`config.mk`:
```
export PLATFORM = ihp-sg13g2
export DESIGN_NAME = ls_down_counter
export DESIGN_NICKNAME = d
export VERILOG_FILES = /design/src/rtl/ls_down_counter_pkg.sv /design/src/rtl/ls_down_nibble.sv /design/src/rtl/ls_down_counter.sv
export SDC_FILE = /design/constraint.sdc
export NUM_CORES = 1
export LEC_CHECK = 0
export BUFFER_PORTS_ARGS = -buffer_cell sg13g2_buf_2
export CORE_AREA = 18 18 81 84
export CTS_CLUSTER_SIZE = 6
export DETAILED_ROUTE_END_ITERATION = 12
export DIE_AREA = 0 0 99 102
export GPL_ROUTABILITY_DRIVEN = 0
export MAX_ROUTING_LAYER = Metal4
export PLACE_DENSITY = 0.69
export SKIP_CTS_REPAIR_TIMING = 1
export SLEW_MARGIN = 15
export SYNTH_ARGS = -nofsm -noshare
export SYNTH_HDL_FRONTEND = slang
export SYNTH_SLANG_ARGS = --single-unit
```
`constraint.sdc`:
```
create_clock -name CLK -period 0.95 [get_ports CLK]
set_input_delay 0 -clock CLK [delete_from_list [all_inputs] [get_ports CLK]]
set_output_delay 0 -clock CLK [all_outputs]
set_load 0.05 [all_outputs]
```
`src/rtl/ls_down_counter_pkg.sv`:
```
// Shared constants for the cascadable down-counter and its 4-bit stages.
package ls_down_counter_pkg;

    localparam int         NIBBLE_W    = 4;
    localparam logic [3:0] NIBBLE_ZERO = 4'h0;
    localparam logic [3:0] NIBBLE_ONES = 4'hF;

endpackage

```
`src/rtl/ls_down_nibble.sv`:
```
// One 4-bit down-counting stage: clear > load > count > hold, borrow out when empty.
module ls_down_nibble
    import ls_down_counter_pkg::*;
(
    input  logic                clk,
    input  logic                clr,
    input  logic [NIBBLE_W-1:0] d,
    input  logic                load_n,
    input  logic                enp,
    input  logic                ent,
    output logic [NIBBLE_W-1:0] q,
    output logic                bro
);

    logic is_zero;

    assign is_zero = (q == NIBBLE_ZERO);
    assign bro     = ent && is_zero;

    always_ff @(posedge clk or posedge clr) begin
        if (clr) begin
            q <= NIBBLE_ZERO;
        end else if (!load_n) begin
            q <= d;
        end else if (enp && ent) begin
            q <= is_zero ? NIBBLE_ONES : q - 4'd1;
        end
    end

endmodule

```
`src/rtl/ls_down_counter.sv`:
```
// Cascadable down-counter built from ls_down_nibble stages, with reload register and underflow pulse.
module ls_down_counter
    import ls_down_counter_pkg::*;
#(
    parameter int NIBBLES = 2
)
(
    input  logic                    CLK,
    input  logic                    CLR,
    input  logic [4*NIBBLES-1:0]    D,
    input  logic                    LOAD_n,
    input  logic                    ENP,
    input  logic                    ENT,
    input  logic                    AUTO_RELOAD,
    output logic [4*NIBBLES-1:0]    Q,
    output logic                    BRO,
    output logic                    TC_PULSE
);

    localparam int W = NIBBLES * NIBBLE_W;

    logic [W-1:0]     rld;
    logic [NIBBLES:0] ent_chain;
    logic             underflow;
    logic             reload;
    logic             stage_load_n;
    logic [W-1:0]     stage_d;

    assign underflow = LOAD_n && ENP && ENT && (Q == '0);
    assign reload    = underflow && AUTO_RELOAD;

    // Auto-reload reuses the stages' parallel-load path, sourcing it from RLD.
    assign stage_load_n = LOAD_n && !reload;
    assign stage_d      = LOAD_n ? rld : D;

    assign ent_chain[0] = ENT;
    assign BRO          = ent_chain[NIBBLES];

    for (genvar k = 0; k < NIBBLES; k++) begin : g_nib
        ls_down_nibble u_nib (
            .clk    (CLK),
            .clr    (CLR),
            .d      (stage_d[k*NIBBLE_W +: NIBBLE_W]),
            .load_n (stage_load_n),
            .enp    (ENP),
            .ent    (ent_chain[k]),
            .q      (Q[k*NIBBLE_W +: NIBBLE_W]),
            .bro    (ent_chain[k+1])
        );
    end

    always_ff @(posedge CLK or posedge CLR) begin
        if (CLR) begin
            rld      <= '0;
            TC_PULSE <= 1'b0;
        end else begin
            if (!LOAD_n) begin
                rld <= D;
            end
            TC_PULSE <= underflow;
        end
    end

endmodule

```
==> results list, run 1 <==
* Slew of the pin with the lowest slew margin: ~0.21 ns
* Result of the run: complete, but fails checks
- TritonCTS clock tree: built
- For the worst setup path, the data arrival time is 1.03 ns.
- Entering global routing, the biggest net connects 9 pins.
* F_max: approximately 1000 MHz
* Clock Path Buffers: 2
- For this design the ratio of total power to cell area is 756 nW/µm².
- STA classifies the critical path startpoint as a register.
* Number of antenna repair diodes: 0
- After floorplanning, the core was sized to cover 4010 µm².
- Final period demand of the worst path: 0.963 ns
* Number of sinks on the clock net: 17
- For this floorplan the total number of well-tap instances is 0.
- Root buf cell: buf_2
- Number of nets in the synthesized netlist: 101
* Worst rel slew slack: between 90 and 100%
- Synth warnings: 1
* Worst hold-check slack: ~0.025 ns
- Summing every instance area after synthesis gives ~1600 µm².
* Synth top area share: between 50 and 60%
- Die outline height: 102 µm
- Commonest register cell after synthesis: dfrbpq_1
- The worst-case IR drop observed on VDD is ~4800 µV.
- Detailed placement HPWL: approximately 2300 µm
- Endpoints failing setup: 1
- After global routing the overflow that remains totals 0.
* Pins over their fanout limit: 0
- Final period util: 101%
* Wire length of the first global-routing pass: 4740 µm
- Number of rows created at floorplan: 17
- Synthesis produced 87 cells.
- Routed wire length per instance: 22.7 µm
- The number of global-route vias before repair came to roughly 800.
- Final worst-path setup slack: -0.0127 ns
* Count of antenna-violating nets left after detailed routing: 0
* Number of iterations in the first detailed-routing pass: 4
* Starting DRT DRC Count: 63
* Aggregate negative setup slack: -0.0127 ns
- Most frequent cells after synthesis: 17 x dfrbpq_1, 8 x a21oi_1, 7 x mux2_1
- Total Routing Usage GR: 6.18%
- Of the cells placed in the final design, the portion with a size suffix greater than 1 is approximately a third.
* Dominant cell type by area after synthesis: dfrbpq_1
* Antenna violations before repair: 0
- Max-cap check violation count: 0
- The count of buffers added on input and output ports is 23.
- At the worst endpoint, the required time is 1.01 ns.
* Cell types occupying the most area after synthesis: dfrbpq_1 52%, mux2_1 8.0%, a21oi_1 4.6%
- The path class of the tightest hold or removal check is primary input to register.
- LEAKAGE: ~0.13 µW
* Setup repair after global routing missed its margin: yes
* Worst-path maximum fanout: 7
* Post-synthesis area per instance: roughly 18 µm²
- Summed over all layers, the routed wires come to 3200 µm.
* Floorplan die area: 10100 µm²
* Violated checks: negative setup slack
- dfrbpq_1 is the most common cell in the netlist.
* DRC errors left: 0
* Starting density of the core: 39.6%
* Crit end category: register
- The critical path in this run is classified as register to register.
- Max-slew violation total from the final report: 0
- Clock-pin slew was measured on the worst setup and hold paths at roughly 0.05 ns.
- After the last flow step, the layout net total stands at 154.
* Depth of the CTS H-tree: 2
* Layout Skew: roughly 0.011 ns
- Drt via density: roughly 5.7
- The final hold violation count came to 0.
- In this run the count of I/O pins placed on the die edge is 24.
* Number of synthesized register bits: 17
- Number of distinct standard cells referenced by the synthesized netlist: 27
* Routed via count: 804
* Post-synthesis sequential area ratio: 52.5%
- Number of buffers created by CTS: 5
- Compared with the post-synthesis result, the final layout area differs by 34.2%.
* Horiz. Die Dim: between 90 and 100 µm
* Skew-Pair Late Insertion Delay: between 0.15 and 0.2 ns
-- final timing paths --
path,from,cells after the start,to,slack [ns]
max reg2reg,g_nib[0].u_nib.q[0]$_DFFE_PP0P_,5,g_nib[1].u_nib.q[2]$_DFFE_PP0P_,-0.01
min in group asynchronous,CLR,2,g_nib[1].u_nib.q[3]$_DFFE_PP0P_,0.11
max in group asynchronous,CLR,3,rld[0]$_DFF_PP0_,0.55
min reg2reg,rld[3]$_DFF_PP0_,1,rld[3]$_DFF_PP0_,0.32
min,D[0],2,rld[0]$_DFF_PP0_,0.02
max,g_nib[0].u_nib.q[0]$_DFFE_PP0P_,5,g_nib[1].u_nib.q[2]$_DFFE_PP0P_,-0.01
-- critical path: stages (launching register included) --
cell	delay, ns
dfrbpq_2	0.20
nand3b_1	0.10
buf_2	0.13
nor3_2	0.13
mux2_1	0.20
a21oi_2	0.07
-- through the flow --
stage	setup WS, ns	utilization (%)	std cells	instance area (µm²)	total power (µW)
2_1_floorplan	0.00396	-	87	1600	1230
3_3_place_gp	0.0683	46.9	119	1880	1310
3_5_place_dp	0.0362	46.9	119	1880	1320
4_1_cts	-0.0717	48.4	127	1940	1600
5_1_grt	-0.0642	53.1	141	2130	1690
6_report	-0.0127	53.1	141	2130	1610
-- kinds of logic (layout without fill, tap and decap cells) --
family | Yosys count | in the layout | synth area share, %
AO/OA/AOI/OAI | 21 | 21 | 13.1
XOR/XNOR | 1 | 1 | 0.914
buffers and inverters | 8 | 62 | 3.31
flip-flops | 17 | 17 | 52.5
multiplexers | 7 | 7 | 8.00
AND/OR/NAND/NOR | 33 | 33 | 22.2
-- cell usage in the layout (no fill, tap or decap), drive strengths merged, types with 2 or more instances in the layout --
cell type    count
a21o             3
inv              7
mux2             7
dfrbpq          17
a22oi            4
nand2b           3
and2             2
dlygate4sd3      5
buf             50
nor2b            3
or3              4
and3             2
nand2            2
o21ai            6
nand3b           3
nor2             7
a21oi            8
nor4             2
-- layer usage --
layer   global-route usage (%)  wire, µm  vias up
Metal5                       -         0        -
Metal4                       0        92        0
Metal3                    6.32      1160       13
Metal2                    12.2      1940      365
Metal1                       -         -      426
-- state kept, by name (all words and copies together) (netlist names) --
| signal | cells |
|---|---|
| g_nib.u_nib.q | 8 |
| rld | 8 |
| TC_PULSE | 1 |
-- area by class of cell --
class,count,area (µm²)
Fill cell,243,1880
Sequential cell,17,847
Multi-Input combinational cell,62,719
Timing Repair Buffer,50,481
Clock buffer,5,45.4
Inverter,4,21.8
Clock inverter,3,16.3
-- report_power, final --
part           switching, µW  internal (µW)
logic                    152            120
registers               27.3           1030
clock network            166            114
Power figures use the tool's default switching activity.
==> run 2: changes to the inputs <==
- BUFFER_PORTS_ARGS: -buffer_cell sg13g2_buf_2 -> -buffer_cell sg13g2_buf_4
==> results list, run 2 (same netlist as run 1, synthesis figures left out) <==
* TritonCTS clock tree: built (unchanged)
- The number of clock buffers inserted by TritonCTS was 5 (unchanged).
- The cell area power density came to 722 nW/µm² (was 756 nW/µm²).
- The H-tree depth reported by CTS was 2 (unchanged).
- Commonest cells after routing, fill and taps aside: 24 x buf_4, 18 x buf_1, 9 x dfrbpq_1 (was 28 x buf_2, 19 x buf_1, 9 x dfrbpq_1)
* Final period demand of the worst path: 0.937 ns (was 0.963 ns)
- Switch Pwr: 335 µW (was 345 µW)
* Peak-usage layer in the global routing report: Metal2 (unchanged)
- Slowest CP cell: dfrbpq_2 (unchanged)
- The number of max-fanout violations in the final report came to 0 (unchanged).
- Switching power as a share of total power: 20.6% (was 21.4%)
- Total I/O pin count: 24 (unchanged)
* Via count of the first global-routing pass: 833 (was 783)
- The worst-case reg-to-reg path depth came to 6 (was 5).
- Metal4 GRT Util: 0% (unchanged)
- Total routed wirelength: 3070 µm (was 3200 µm)
- The routed length per placed instance is 21.6 µm (was 22.7 µm).
- The internal power summed over all cells was 1300 µW (was 1270 µW).
* Die outline height: 102 µm (unchanged)
- The final hold violation count came to 0 (unchanged).
- The maximum resistive drop on vdd is 3360 µV (was 4780 µV).
* Cell count of the worst hold path: 2 (unchanged)
- Layout Skew: 0.00205 ns (was 0.0107 ns)
- The critical path launch point type is a register (unchanged).
* Total Routing Usage GR: 6.21% (was 6.18%)
* Crit-path max cell delay: 0.20 ns (about the same)
* Fraction of layout cells with a size suffix above 1: 32.4% (was 32.6%)
- The starting density of the core was 39.6% (unchanged).
- The post-synthesis to final-layout area growth was 42.3% (was 34.2%).
* Routed via count: 776 (was 804)
- Total grt overflow: 0 (unchanged)
- The leakage dissipation came to 0.126 µW (was 0.127 µW).
* Count of antenna-violating nets left after detailed routing: 0 (unchanged)
* Gate power share: 18.5% (was 16.9%)
- Endpoints failing setup: 0 (was 1)
- The number of standard cells in the final layout excluding fillers is 142 (was 141).
- The Metal2 track utilization from global routing came to 12.6% (was 12.2%).
* Tap cell count: 0 (unchanged)
* Number of iterations in the first detailed-routing pass: 4 (unchanged)
- Antenna violations before repair: 0 (unchanged)
* Worst-path maximum fanout: 7 (unchanged)
* Horiz. Die Dim: 99 µm (unchanged)
- The sequential share of power is 65.0% (was 65.7%).
* Wire length of the first global-routing pass: 4920 µm (was 4740 µm)
* Drt via density: 5.46 (was 5.70)
- Slew of the pin with the lowest slew margin: 0.206 ns (was 0.215 ns)
* Skew-Pair Late Insertion Delay: 0.18 ns (was 0.19 ns)
- The final clock period utilization by the worst path was 98.6% (was 101%).
- Floorplan core area: 4010 µm² (unchanged)
* CP Data Required Time: 1.02 ns (was 1.01 ns)
* Total stage count of the critical path: 6 (was 5)
* Number of fill cells in the layout: 218 (was 243)
- Setup repair after global routing missed its margin: yes (unchanged).
- The max capacitance violation total was 0 (unchanged).
* Placed cells: 119 (unchanged)
* Floorplan die area: 10100 µm² (unchanged)
- The type of the setup path with the least slack is register to register (unchanged).
- Regs by FF count: g_nib.u_nib.q: 8 flops, rld: 8 flops, TC_PULSE: 1 flops (unchanged).
- The number of DRC markers in iteration 0 was 31 (was 63).
* Relative contribution of the clock network to total power: 16.5% (was 17.4%)
- The post-detailed-placement half-perimeter wirelength came to 2400 µm (was 2340 µm).
- The maximum frequency from static timing analysis is 1070 MHz (was 1040 MHz).
* Cell class contributing the biggest share of worst-path delay: simple AND/OR/NAND/NOR gates (unchanged)
* Final worst-path setup slack: 0.0129 ns (was -0.0127 ns)
- The final hold slack is 0.0237 ns (was 0.0245 ns).
* Final #Nets: 155 (was 154)
- Most common cell after layout, fill and taps aside: buf_4 (was buf_2)
* Path type of the worst min-delay path: primary input to register (unchanged)
* Max-slew violation total from the final report: 0 (unchanged)
- The worst setup slack before clock tree synthesis came to 0.0287 ns (was 0.0362 ns).
- The pin count of the biggest net entering global routing is 9 (unchanged).
* Buffer and inverter count on the worst path: 2 (was 1)
* Worst rel slew slack: 91.8% (was 91.4%)
* Worst path cell trace: nand3b_1 > buf_4 > buf_1 > or4_1 > a22oi_1 > a21oi_1 (was nand3b_1 > buf_2 > nor3_2 > mux2_1 > a21oi_2)
- The clock transition at the register clock pins on the worst setup and hold paths after CTS is 0.05 ns (about the same).
- Number of rows created at floorplan: 17 (unchanged)
- Root buf cell: buf_2 (unchanged)
* Clock Path Buffers: 2 (unchanged)
* Result of the run: finished clean (was complete, but fails checks)
* Number of buffers inserted by port buffering: 23 (unchanged)
- The arrival time reported for the critical path endpoint was 1.01 ns (was 1.03 ns).
- Number of antenna repair diodes: 0 (unchanged)
- The type of destination of the critical path is a register (unchanged).
- The Metal3 routing resource usage after global routing came to 6.06% (was 6.32%).
- Aggregate negative setup slack: 0 ns (was -0.0127 ns)
- The sink count of the clock tree came to 17 (unchanged).
- DRC errors left: 0 (unchanged)
run 2: routing by layer:
metal	vias up	routed length (µm)
Metal5	-	0
Metal4	0	36
Metal3	9	1130
Metal2	334	1910
Metal1	433	-
run 2: area by class of cell:
class                   count  area, µm²  share of cell area (%)
inverters                   4       21.8                   0.964
flip-flops and latches     17        847                    37.5
clock inverters             3       16.3                   0.723
multi-input cells          62        702                    31.1
clock buffers               5       45.4                    2.01
repair buffers             51        626                    27.7
run 2: final timing paths:
check	from	slack, ns	endpoint
hold reg to reg	rld[3]$_DFF_PP0_	0.32	rld[3]$_DFF_PP0_
hold / removal	D[0]	0.02	rld[0]$_DFF_PP0_
setup reg to reg	g_nib[0].u_nib.q[0]$_DFFE_PP0P_	0.01	g_nib[1].u_nib.q[3]$_DFFE_PP0P_
min in group asynchronous	CLR	0.13	g_nib[0].u_nib.q[2]$_DFFE_PP0P_
max in group asynchronous	CLR	0.54	rld[1]$_DFF_PP0_
setup / recovery	g_nib[0].u_nib.q[0]$_DFFE_PP0P_	0.01	g_nib[1].u_nib.q[3]$_DFFE_PP0P_
run 2: stage by stage:
step | cell area, µm² | power, µW | utilization, %
floorplan | 1600 | 1230 | -
global placement | 2000 | 1340 | 50.0
detailed placement | 2000 | 1340 | 50.0
CTS | 2070 | 1610 | 51.5
global route | 2260 | 1700 | 56.3
finish | 2260 | 1630 | 56.3
run 2: power by group through the flow:
stage / Combinational, µW / Clock (µW) / Sequential [µW]
after floorplan: 97.5 / 0 / 1130
after global placement: 264 / 0 / 1070
after detailed placement: 267 / 0 / 1080
after CTS: 268 / 281 / 1060
after global routing: 327 / 310 / 1060
final: 302 / 269 / 1060
==> run 3: changes to the inputs <==
- CTS_BUF_LIST: default -> sg13g2_buf_8
- CTS_CLUSTER_DIAMETER: default -> 40
==> results list, run 3 (same netlist as run 1, synthesis figures left out) <==
- Die outline height: 102 µm (unchanged)
- The reported net switching power was 368 µW (was 335 µW).
* Routed wire length per instance: 22.9 µm (was 21.6 µm)
* F_max: 1060 MHz (was 1070 MHz)
- The post-layout minimum cycle time was 0.945 ns (was 0.937 ns).
- The DRC violation count after routing is 0 (unchanged).
- The post-detailed-placement half-perimeter wirelength was 2400 µm (unchanged).
* Setup repair after global routing missed its margin: yes (unchanged)
- The type of destination of the critical path is a register (unchanged).
* Portion of total power attributed to sequential cells: 55.1% (was 65.0%)
* Clock-pin slew of the registers on the worst-case setup and hold paths: 0.02 ns (was 0.05 ns)
- The internal power summed over all cells came to 1570 µW (was 1300 µW).
* Regs by FF count: g_nib.u_nib.q: 8 flops, rld: 8 flops, TC_PULSE: 1 flops (unchanged)
- The number of DRC markers in iteration 0 came to 29 (was 31).
- The CTS tree is built (unchanged).
- The fraction of power spent switching nets is 19.0% (was 20.6%).
* Reg2Reg Depth: 6 (unchanged)
- The sink count of the clock tree is 17 (unchanged).
* Highest ir drop seen on vdd: 15100 µV (was 3360 µV)
* Critical Path Source Type: register (unchanged)
- Number of antenna repair diodes: 0 (unchanged)
* Layout Skew: 0.000893 ns (was 0.00205 ns)
* Final period util: 99.5% (was 98.6%)
- The length of routed Metal4 wiring is 74 µm (was 36 µm).
* Depth of the CTS H-tree: 2 (unchanged)
- Antenna violations before repair: 0 (unchanged)
- The Metal3 routed wirelength is 1110 µm (was 1130 µm).
* Final core area utilization: 55.1% (was 56.3%)
- Result of the run: finished clean (unchanged).
* Final #Nets: 145 (was 155)
- The final wirelength is 3020 µm (was 3070 µm).
- The final hold slack is 0.0397 ns (was 0.0237 ns).
- The clock latency at the later pin of the worst-skew pair came to 0.14 ns (was 0.18 ns).
* Floorplan die area: 10100 µm² (unchanged)
- Fraction of layout cells with a size suffix above 1: 34.8% (was 32.4%)
- Wire length of the first global-routing pass: 4960 µm (was 4920 µm)
- The leakage dissipation was 0.131 µW (was 0.126 µW).
- The total global routing track utilization is 6.26% (was 6.21%).
- Final worst-path setup slack: 0.00511 ns (was 0.0129 ns)
- The number of clock buffers inserted by TritonCTS was 5 (unchanged).
* Max-cap check violation count: 0 (unchanged)
- The post-synthesis to final-layout area growth came to 39.1% (was 42.3%).
- The path class of the lowest-slack min-delay path was primary input to register (unchanged).
* Tap cell count: 0 (unchanged)
- Total I/O pin count: 24 (unchanged)
- Number of rows created at floorplan: 17 (unchanged)
- The number of buffer cells added on primary ports was 23 (unchanged).
- Gate power share: 14.6% (was 18.5%)
- The width of the die is 99 µm (unchanged).
- The wire length the detailed router placed on Metal2 came to 1830 µm (was 1910 µm).
* Number of iterations in the first detailed-routing pass: 4 (unchanged)
- The number of global-route vias before repair was 837 (was 833).
* Highest metal layer used by the detailed router: Metal4 (unchanged)
- Relative contribution of the clock network to total power: 30.3% (was 16.5%)
* Hold violation count in the final report: 0 (unchanged)
* Endpoints failing setup: 0 (unchanged)
- The core footprint came to 4010 µm² (unchanged).
- The remaining antenna violation count is 0 (unchanged).
- Worst rel slew slack: 92.0% (was 91.8%)
- The starting density of the core was 39.6% (unchanged).
- Type of the worst setup path: register to register (unchanged)
* Worst slack at placement: 0.0287 ns (unchanged)
- The highest cell delay on the worst timing path was 0.18 ns (was 0.20 ns).
- Max-slew violation total from the final report: 0 (unchanged)
- Commonest cells after routing, fill and taps aside: 25 x buf_4, 14 x buf_1, 9 x dfrbpq_1 (was 24 x buf_4, 18 x buf_1, 9 x dfrbpq_1)
- Cell count of the worst hold path: 3 (was 2)
* Pins over their fanout limit: 0 (unchanged)
- The clock tree root driver cell is buf_8 (was buf_2).
* Most common cell after layout, fill and taps aside: buf_4 (unchanged)
- Power per cell area: 878 nW/µm² (was 722 nW/µm²)
- The pin count of the biggest net entering global routing came to 9 (unchanged).
- CP Data Required Time: 0.96 ns (was 1.02 ns)
* Slowest CP cell: dfrbpq_2 (unchanged)
- Worst path cell trace: nand3b_1 > buf_4 > buf_1 > or4_1 > a22oi_1 > a21oi_1 (unchanged)
- Slew of the pin with the lowest slew margin: 0.202 ns (was 0.206 ns)
- Clock Path Buffers: 2 (unchanged)
- The total design power is 1940 µW (was 1630 µW).
- The final global-route overflow total was 0 (unchanged).
- Routed via count: 752 (was 776)
* Arrival time of the worst setup path: 0.96 ns (was 1.01 ns)
* Drt via density: 5.70 (was 5.46)
- Worst-path maximum fanout: 7 (unchanged)
-- run 3: power by group through the flow --
stage	sequential (µW)	combinational [µW]	clock, µW
after floorplan	1130	97.5	0
after global placement	1070	264	0
after detailed placement	1080	267	0
after CTS	1070	269	599
after global routing	1070	307	629
final	1070	283	588
-- run 3: cell type report --
| class | instances | area, µm² |
|---|---|---|
| multi-input cells | 62 | 708 |
| flip-flops and latches | 17 | 847 |
| repair buffers | 41 | 497 |
| inverters | 4 | 21.8 |
| clock buffers | 5 | 118 |
| clock inverters | 3 | 16.3 |
| fillers | 216 | 1800 |
-- run 3: metal layers --
metal   GRT usage [%]  up-vias
Metal1              -      416
Metal3           6.17       17
Metal5              -        -
Metal4              0        0
Metal2           12.6      319
-- run 3: critical path, delay by kind of cell, from the launching register on --
kind / cells / cell delay (ns)
flip-flops: 1 / 0.18
AND/OR/NAND/NOR: 2 / 0.28
AO/OA/AOI/OAI: 2 / 0.16
buffers and inverters: 2 / 0.19
-- run 3: path summary, 6_finish.rpt --
| path | start | end | slack (ns) |
|---|---|---|---|
| min reg2reg | rld[7]$_DFF_PP0_ | rld[7]$_DFF_PP0_ | 0.32 |
| max | g_nib[0].u_nib.q[0]$_DFFE_PP0P_ | g_nib[1].u_nib.q[3]$_DFFE_PP0P_ | 0.005 |
| max reg2reg | g_nib[0].u_nib.q[0]$_DFFE_PP0P_ | g_nib[1].u_nib.q[3]$_DFFE_PP0P_ | 0.005 |
| min | D[3] | g_nib[0].u_nib.q[3]$_DFFE_PP0P_ | 0.04 |
| max in group asynchronous | CLR | rld[1]$_DFF_PP0_ | 0.50 |
| min in group asynchronous | CLR | g_nib[0].u_nib.q[2]$_DFFE_PP0P_ | 0.18 |
-- run 3: through the flow --
stage                     TNS [ns]  cells  area [µm²]
after CTS                        0    127        2140
after floorplan                  0     87        1600
after global placement           0    119        2000
final                            0    132        2210
after detailed placement         0    119        2000
after global routing        -0.145    132        2210
